--- config.mk ---
export PLATFORM = asap7
export DESIGN_NAME = sum_prod_mac_flat
export DESIGN_NICKNAME = d
export VERILOG_FILES = /design/src/rtl/sum_prod_pkg.sv /design/src/rtl/sum_prod_mac_if.sv /design/src/rtl/sum_prod_mul.sv /design/src/rtl/sum_prod_mac.sv /design/src/flat_wrapper.sv
export SDC_FILE = /design/constraint.sdc
export NUM_CORES = 1
export LEC_CHECK = 0
export BUFFER_PORTS_ARGS = -buffer_cell BUFx2_ASAP7_75t_R
export CORE_MARGIN = 3
export CORE_UTILIZATION = 47
export CORNER = TC
export CTS_CLUSTER_SIZE = 30
export DETAILED_ROUTE_END_ITERATION = 8
export PLACE_DENSITY = 0.68
export SLEW_MARGIN = 20
export SYNTH_ARGS = -nofsm -noshare
export SYNTH_HDL_FRONTEND = slang
export SYNTH_SLANG_ARGS = --single-unit
export TNS_END_PERCENT = 30
--- constraint.sdc ---
# times in ps, capacitances in fF
create_clock -name clk -period 920 [get_ports clk]
set_clock_uncertainty 5 [all_clocks]
set_input_delay 276 -clock clk [delete_from_list [all_inputs] [get_ports clk]]
set_output_delay 276 -clock clk [all_outputs]
set_load 5 [all_outputs]
--- src/rtl/sum_prod_pkg.sv ---
// Shared types and helpers for the sequential sum-of-products engine.
// Optional macro SUM_PROD_MUL_REG_EN adds a product register and a DRAIN state.
package sum_prod_pkg;

  typedef enum logic [1:0] {
    IDLE  = 2'd0,
    CALC  = 2'd1,
    DRAIN = 2'd2,
    DONE  = 2'd3
  } state_t;

  // Wide enough for P full-scale products without overflow.
  function automatic int res_width(input int n, input int p);
    return 2 * n + $clog2(p);
  endfunction

endpackage

--- src/rtl/sum_prod_mac_if.sv ---
// Operand/result handshake bundle for sum_prod_mac.
// Width of the result follows sum_prod_pkg::res_width.
interface sum_prod_mac_if #(
  parameter int N = 4,
  parameter int P = 3
);
  localparam int RW = sum_prod_pkg::res_width(N, P);

  logic                    in_valid;
  logic                    in_ready;
  logic [2*P-1:0][N-1:0]   x_in;
  logic                    accum;
  logic                    out_valid;
  logic                    out_ready;
  logic [RW-1:0]           result;
  logic                    busy;

  modport master (
    output in_valid, x_in, accum, out_ready,
    input  in_ready, out_valid, result, busy
  );

  modport slave (
    input  in_valid, x_in, accum, out_ready,
    output in_ready, out_valid, result, busy
  );
endinterface

--- src/rtl/sum_prod_mul.sv ---
// N x N -> 2N unsigned multiplier; valid travels with the product.
// With SUM_PROD_MUL_REG_EN defined the product and its valid are registered.
module sum_prod_mul #(
  parameter int N = 4
) (
`ifdef SUM_PROD_MUL_REG_EN
  input  logic             clk,
  input  logic             rst_n,
`endif
  input  logic [N-1:0]     i_a,
  input  logic [N-1:0]     i_b,
  input  logic             i_vld_p0,
  output logic [2*N-1:0]   o_prod,
  output logic             o_vld
);
  localparam int PW = 2 * N;

  logic [PW-1:0] w_prod_p0;

  assign w_prod_p0 = PW'(i_a) * PW'(i_b);

`ifdef SUM_PROD_MUL_REG_EN
  logic [PW-1:0] r_prod_p1;
  logic          r_vld_p1;

  // ---- stage p0 -> p1 ----
  always_ff @(posedge clk) begin
    r_prod_p1 <= w_prod_p0;
  end

  always_ff @(posedge clk or negedge rst_n) begin
    if (!rst_n) r_vld_p1 <= 1'b0;
    else        r_vld_p1 <= i_vld_p0;
  end

  assign o_prod = r_prod_p1;
  assign o_vld  = r_vld_p1;
`else
  assign o_prod = w_prod_p0;
  assign o_vld  = i_vld_p0;
`endif

endmodule

--- src/rtl/sum_prod_mac.sv ---
// Sequential sum-of-products: result = sum x[2i]*x[2i+1], one pair per cycle.
// Macro SUM_PROD_MUL_REG_EN registers the product and inserts a DRAIN cycle.
module sum_prod_mac
  import sum_prod_pkg::*;
#(
  parameter int N = 4,
  parameter int P = 3
) (
  input logic          clk,
  input logic          rst_n,
  sum_prod_mac_if.slave io_bus
);
  localparam int RW = res_width(N, P);
  localparam int IW = (P > 1) ? $clog2(P) : 1;

  state_t                r_state, w_state_nxt;
  logic [IW-1:0]         r_idx;
  logic [2*P-1:0][N-1:0] r_x;
  logic [RW-1:0]         r_acc;
  logic [RW-1:0]         r_result;
  logic [RW-1:0]         w_sum;
  logic [IW:0]           w_ia, w_ib;
  logic [N-1:0]          w_a, w_b;
  logic [2*N-1:0]        w_prod;
  logic                  w_vld_p0, w_prod_vld;
  logic                  w_accept, w_last, w_fin;

  assign w_accept = (r_state == IDLE) && io_bus.in_valid;
  assign w_last   = (r_idx == IW'(P - 1));
  assign w_vld_p0 = (r_state == CALC);
  assign w_ia     = {r_idx, 1'b0};
  assign w_ib     = {r_idx, 1'b1};
  assign w_a      = r_x[w_ia];
  assign w_b      = r_x[w_ib];

  sum_prod_mul #(.N(N)) u_mul (
`ifdef SUM_PROD_MUL_REG_EN
    .clk      (clk),
    .rst_n    (rst_n),
`endif
    .i_a      (w_a),
    .i_b      (w_b),
    .i_vld_p0 (w_vld_p0),
    .o_prod   (w_prod),
    .o_vld    (w_prod_vld)
  );

  assign w_sum = r_acc + (w_prod_vld ? RW'(w_prod) : '0);

`ifdef SUM_PROD_MUL_REG_EN
  assign w_fin = (r_state == DRAIN);
`else
  assign w_fin = (r_state == CALC) && w_last;
`endif

  always_comb begin
    w_state_nxt = r_state;
    case (r_state)
      IDLE:  if (w_accept) w_state_nxt = CALC;
`ifdef SUM_PROD_MUL_REG_EN
      CALC:  if (w_last) w_state_nxt = DRAIN;
`else
      CALC:  if (w_last) w_state_nxt = DONE;
`endif
      DRAIN: w_state_nxt = DONE;
      DONE:  if (io_bus.out_ready) w_state_nxt = IDLE;
      default: w_state_nxt = IDLE;
    endcase
  end

  always_ff @(posedge clk or negedge rst_n) begin
    if (!rst_n) begin
      r_state  <= IDLE;
      r_idx    <= '0;
      r_result <= '0;
    end else begin
      r_state <= w_state_nxt;
      if (w_accept)               r_idx <= '0;
      else if (r_state == CALC)   r_idx <= r_idx + 1'b1;
      if (w_fin)                  r_result <= w_sum;
    end
  end

  // Operands are captured only on accept, so later changes on x_in are invisible.
  always_ff @(posedge clk) begin
    if (w_accept) begin
      r_x   <= io_bus.x_in;
      r_acc <= io_bus.accum ? r_result : '0;
    end else if (r_state == CALC || r_state == DRAIN) begin
      r_acc <= w_sum;
    end
  end

  assign io_bus.in_ready  = (r_state == IDLE);
  assign io_bus.out_valid = (r_state == DONE);
  assign io_bus.busy      = (r_state != IDLE);
  assign io_bus.result    = r_result;

endmodule

--- src/flat_wrapper.sv ---
// flat-port wrapper written by rule: the top's interface ports become plain ports
module sum_prod_mac_flat import sum_prod_pkg::*;
#(
  parameter int N = 4,
  parameter int P = 3
)
  (clk, rst_n, io_bus_in_valid, io_bus_x_in, io_bus_accum, io_bus_out_ready, io_bus_in_ready, io_bus_out_valid, io_bus_result, io_bus_busy);
  sum_prod_mac_if #(.N(N), .P(P)) io_bus_i ();
  input logic clk;
  input logic rst_n;
  input wire logic [$bits(io_bus_i.in_valid)-1:0] io_bus_in_valid;
  input wire logic [$bits(io_bus_i.x_in)-1:0] io_bus_x_in;
  input wire logic [$bits(io_bus_i.accum)-1:0] io_bus_accum;
  input wire logic [$bits(io_bus_i.out_ready)-1:0] io_bus_out_ready;
  output wire logic [$bits(io_bus_i.in_ready)-1:0] io_bus_in_ready;
  output wire logic [$bits(io_bus_i.out_valid)-1:0] io_bus_out_valid;
  output wire logic [$bits(io_bus_i.result)-1:0] io_bus_result;
  output wire logic [$bits(io_bus_i.busy)-1:0] io_bus_busy;
  assign io_bus_i.in_valid = io_bus_in_valid;
  assign io_bus_i.x_in = io_bus_x_in;
  assign io_bus_i.accum = io_bus_accum;
  assign io_bus_i.out_ready = io_bus_out_ready;
  assign io_bus_in_ready = io_bus_i.in_ready;
  assign io_bus_out_valid = io_bus_i.out_valid;
  assign io_bus_result = io_bus_i.result;
  assign io_bus_busy = io_bus_i.busy;
  sum_prod_mac #(.N(N), .P(P)) u_core (.clk(clk), .rst_n(rst_n), .io_bus(io_bus_i));
endmodule
## Yosys cells after proc, flatten, opt, wreduce, memory -nomap -nowiden

Cells that the tools add are included.

- Add/sub/neg operators: 2
- Multipliers: 1
- Order comparisons: 2
- Equality and inequality tests: 7
- Multiplexer cells: 14
- Reductions and logical operators: 8

Operator list:

| kind | number |
|---|---|
| $mux 10 | 3 |
| $bmux 4 s2 | 2 |
| $add 10x10->10 | 1 |
| $mux 2 | 5 |
| $lt 3x4->1 const B | 2 |
| $mul 4x4->8 | 1 |
| $mux 4 | 2 |
| $mux 8 | 1 |
| $pmux 2 s4 | 1 |
| $eq 2x2->1 const B | 3 |
| $reduce_bool 2->1 | 3 |
| $ne 2x2->1 const B | 2 |
| $reduce_and 3->1 | 1 |
| $add 2x1->2 const B | 1 |
| $eq 2x1->1 const B | 1 |
| $logic_and 1x1->1 | 2 |
| $logic_not 2->1 | 1 |
| $ne 2x1->1 const B | 1 |
| $logic_or 1x1->1 | 1 |

- Register bits: 48
- Input bits: 29
- Output and inout port bits: 13
- Logic and storage cells: 44

## Depth between registers and ports, before layout

- Word-level depth: 7
- Gate-level depth with buffers: 23
- Gate-level depth less buffers: 22

## Cells and area by module

Synthesis repeated with hierarchy kept, for this count alone.

- Cell total of the unflattened synthesis: 410
- Area, all modules: 49.922 µm²

Modules (own cells, without submodules):

| module | times used | cells each | area each (µm²) | seq. area each (µm²) |
|---|---|---|---|---|
| sum_prod_mac | 1 | 335 | 41.582 | 15.222 |
| sum_prod_mul | 1 | 75 | 8.340 | 0.000 |

## Worst setup path after synthesis

Ideal clock, no wire load.

- Path kind: flip-flop to flip-flop
- From: register u_core.r_idx[1]
- To: register u_core.r_acc[9]
- Setup time: 20.9 ps
- Arrival time: 741.2 ps
- Data required time: 894.1 ps
- Slack: 152.9 ps
- Cell stages (with the launch flop): 24
- Path buffers: 1
- Period minus slack after synthesis: 767.1 ps
- Path through: DFFASRHQNx1 > BUFx6f > AND2x4 > AO211x2 > AO22x2 > XOR2x2 > XNOR2x2 > FAx1 > INVx1 > FAx1 > INVx1 > FAx1 > OR3x1 > NAND2x1 > AO21x1 > INVx1 > FAx1 > INVx1 > OR3x1 > AO32x1 > AND3x1 > AO221x2 > AO21x1 > AOI22x1

- Longest elaborated chain between the ends: 7
- Elaborated cells between the ends (all ways): 9
- Classes of those cells: add/sub: 1; mul: 1; mux: 7

RTL lines:

| item | line | RTL |
|---|---|---|
| start, declared | sum_prod_mac.sv:17 | `logic [IW-1:0] r_idx;` |
| start signal, assigned | sum_prod_mac.sv:79 | `else if (r_state == CALC) r_idx <= r_idx + 1'b1;` |
| $bmux 4 s2, on equally long branches | sum_prod_mac.sv:33, sum_prod_mac.sv:34 |  |
| $mux 4, on equally long branches | sum_prod_mac.sv:33, sum_prod_mac.sv:34 |  |
| $mul 4x4->8 (*) | sum_prod_mul.sv:20 | `assign w_prod_p0 = PW'(i_a) * PW'(i_b);` |
| $mux 8 (*) | sum_prod_mac.sv:48 | `assign w_sum = r_acc + (w_prod_vld ? RW'(w_prod) : '0);` |
| $add 10x10->10 (*) | sum_prod_mac.sv:48 |  |
| $mux 10 (*) | sum_prod_mac.sv:89 | `end else if (r_state == CALC \|\| r_state == DRAIN) begin` |
| $mux 10 (*) | sum_prod_mac.sv:86 | `if (w_accept) begin` |
| end signal, assigned | sum_prod_mac.sv:88 | `r_acc <= io_bus.accum ? r_result : '0;` |
| end signal, assigned | sum_prod_mac.sv:90 | `r_acc <= w_sum;` |
| end, declared | sum_prod_mac.sv:19 | `logic [RW-1:0] r_acc;` |

Mark *: on every way between the ends. The rest lies on a longest branch, timed or not. The select of a mux whose other input is x is not followed.
A chain may end at the register's enable or synchronous reset.

## Worst setup path in the final report

- From: register u_core.r_idx[0]
- To: register u_core.r_acc[9]

Same word-level chain as after synthesis.

==> metrics.txt <==
post-synth cell types=41; Max-Cap Viols=0; Worst setup EP type=flop; post-CTS setup buffers=0; status=finished, final reports clean; M2 Routed Length=between 300 and 400 um; post-cts sizing count=0; CTS tree=built; CP Max Fanout=11; final slew viol count=0; CTS Buf Count=5; DR WL/cell=approximately 1.9 um; ANT cells=0; WS Path Type=flop to flop; placed insts=between 400 and 500; worst endpoint required time=around 960 ps; post-detail-place hpwl=about 700 um; DR iter-0 viols=between 80 and 90; commonest non-fill, non-tap cell in the layout=BUFx2; Syn Std Cell Area=around 47 um^2; slowest CP cell=DFFASRHQNx1; clock buffer depth=2; # DRC=0; Hold Vio Cnt, Final=0; H-Tree Depth=2; DIE WIDTH=16.0 um; vias in the first global route=between 2000 and 3000; Placer Congestion=about 0.55; Die ar.=256 um^2; Critical Path Start Type=flop; fmax=around 1.2 GHz; routed wl M4=just under 100 um; Seq/Total Area, Yosys=between 30% and 40%; clk slew on worst S/H paths=47 ps; minimum clock period=about 850 ps; Synth Flop Type=DFFHQNx1; CP delay by family, top=compound AO/OA/AOI/OAI gates; Worst Hold Class=flop to flop; asr flop ratio synth=29.2%; starting density of the core=just under 50%; via count=between 3000 and 4000; RSZ-0062 raised after global routing=false; CTS Root Buffer Type=BUFx2; clock latency on the worst-skew pair=~59 ps; setup TNS=0 ps; Post-Syn Instances=360; global-route wire length before repair=between 1000 and 1500 um; Worst EP arrival=a little under 900 ps; # port buffers=~40; Area Overhead vs Synth=11.0%; Core ar.=about 97 um^2; share of cells above drive strength 1=a little under a third; pin count of the biggest net entering global routing=60; uppermost layer routed=M5; most used cell, CP=INVx1; final net count=444; Slew HR=a little under two fifths; highest-count cells in the layout ignoring fill and taps=BUFx2 (46), AO21x1 (39), INVx1 (36); Total Routing Usage GR=under 10%; Die Ht=around 16 um; Rows=36; YS warnings=1; Final ANT Viol Nets=0; I/O pins=42; Final Setup Violations=0; Syn Area/Cell=between 0.1 and 0.15 um^2; WL M3=430 um; Fill cells=roughly 530; biggest cell delay along the critical path=99 ps; global route overflow=0; CTS Sinks=between 40 and 50; #FFs+latches synth=48; drt total wl=between 800 and 900 um; fin cells=about 480; hold buffer count at cts=0; WP buf/inv=5; worst-path cell chain=INVx1 > AO211x2 > AO22x2 > XOR2x2 > XNOR2x2 > FAx1 > INVx1 > FAx1 > INVx1 > FAx1 > OR3x1 > NAND2x1 > AO21x1 > INVx1 > FAx1 > INVx1 > OR3x1 > AO32x1 > AND3x1 > AO221x2 > AO21x1 > AOI22x1; Vias/cell=roughly 6.6; Worst-Margin Slew=203 ps; Final period util=between 90 and 100%; drt pass-1 iters=3
[registers in the layout, summed over array words and instances, names as in the netlist]
| name | flops |
|---|---|
| u_core.r_acc | 10 |
| u_core.r_x | 24 |
| u_core.r_state | 2 |
| u_core.r_idx | 2 |
| u_core.io_bus.result | 10 |
[metal layers]
metal | global-route usage [%] | vias up
M1 | - | 1277
M2 | 8.25 | 1712
M3 | 8.36 | 142
M4 | 2.25 | 31
M5 | 1.49 | 0
M6 | 0 | 0
M7 | 0 | -
[cells by family (layout without fill, tap and decap cells)]
| group | Yosys count | count (layout) | share of synthesized area [%] |
|---|---|---|---|
| AO/OA/AOI/OAI | 102 | 102 | 26.0 |
| XOR/XNOR | 13 | 13 | 4.54 |
| adder cells (fa/ha/maj) | 14 | 14 | 5.34 |
| buffers and inverters | 53 | 87 | 6.68 |
| flip-flops | 48 | 48 | 32.4 |
| other | 1 | 14 | 0.0932 |
| AND/OR/NAND/NOR | 129 | 129 | 24.9 |
[cell type report]
cell class	count	area [um^2]	area share, %
multi-input cells	258	28.5	54.8
clock buffers	7	0.744	1.43
clock inverters	1	0.117	0.224
tie cells	14	0.612	1.18
repair buffers	42	3.08	5.91
inverters	37	1.68	3.22
well taps	72	2.10	4.03
flip-flops and latches	48	15.2	29.2
[Yosys cell counts, drive strengths merged (6+ instances only)]
cell | count | area share [%]
AND2 | 23 | 4.5
XOR2 | 6 | 2.1
DFFASRHQN | 14 | 11
AO21 | 40 | 7.5
OAI21 | 8 | 2.0
AND3 | 17 | 3.2
AO22 | 9 | 2.7
DFFHQN | 34 | 21
XNOR2 | 7 | 2.5
OA211 | 6 | 1.5
FA | 9 | 3.9
NAND2 | 27 | 5.0
OR3 | 19 | 3.5
AO211 | 9 | 4.5
NOR2 | 31 | 5.8
INV | 37 | 3.6
OA21 | 13 | 2.8
BUF | 16 | 3.1
[worst paths after layout]
path,start,cells past startpoint,to,slack [ps]
max,u_core.r_idx[0],22,u_core.r_acc[9],73
min in group asynchronous,rst_n,1,u_core.io_bus.result[1],208
min reg2reg,u_core.r_acc[3],1,u_core.r_acc[3],46
min,u_core.r_acc[3],1,u_core.r_acc[3],46
max reg2reg,u_core.r_idx[0],22,u_core.r_acc[9],73
max in group asynchronous,rst_n,1,u_core.io_bus.result[7],679
[stage by stage]
stage               worst slack, ps  hold WS (ps)  util [%]  instance area (um^2)
floorplan                       153          46.4         -                  47.5
global placement               99.9          47.6      53.0                  51.2
detailed placement             82.5          48.1      53.0                  51.2
CTS                            71.5          46.6      53.9                  52.1
global route                   31.6          47.5      53.9                  52.1
finish                         72.8          46.0      53.9                  52.1
Power is not shown: default switching activity piles up to over one toggle a cycle in this logic, so the estimate is an artifact.
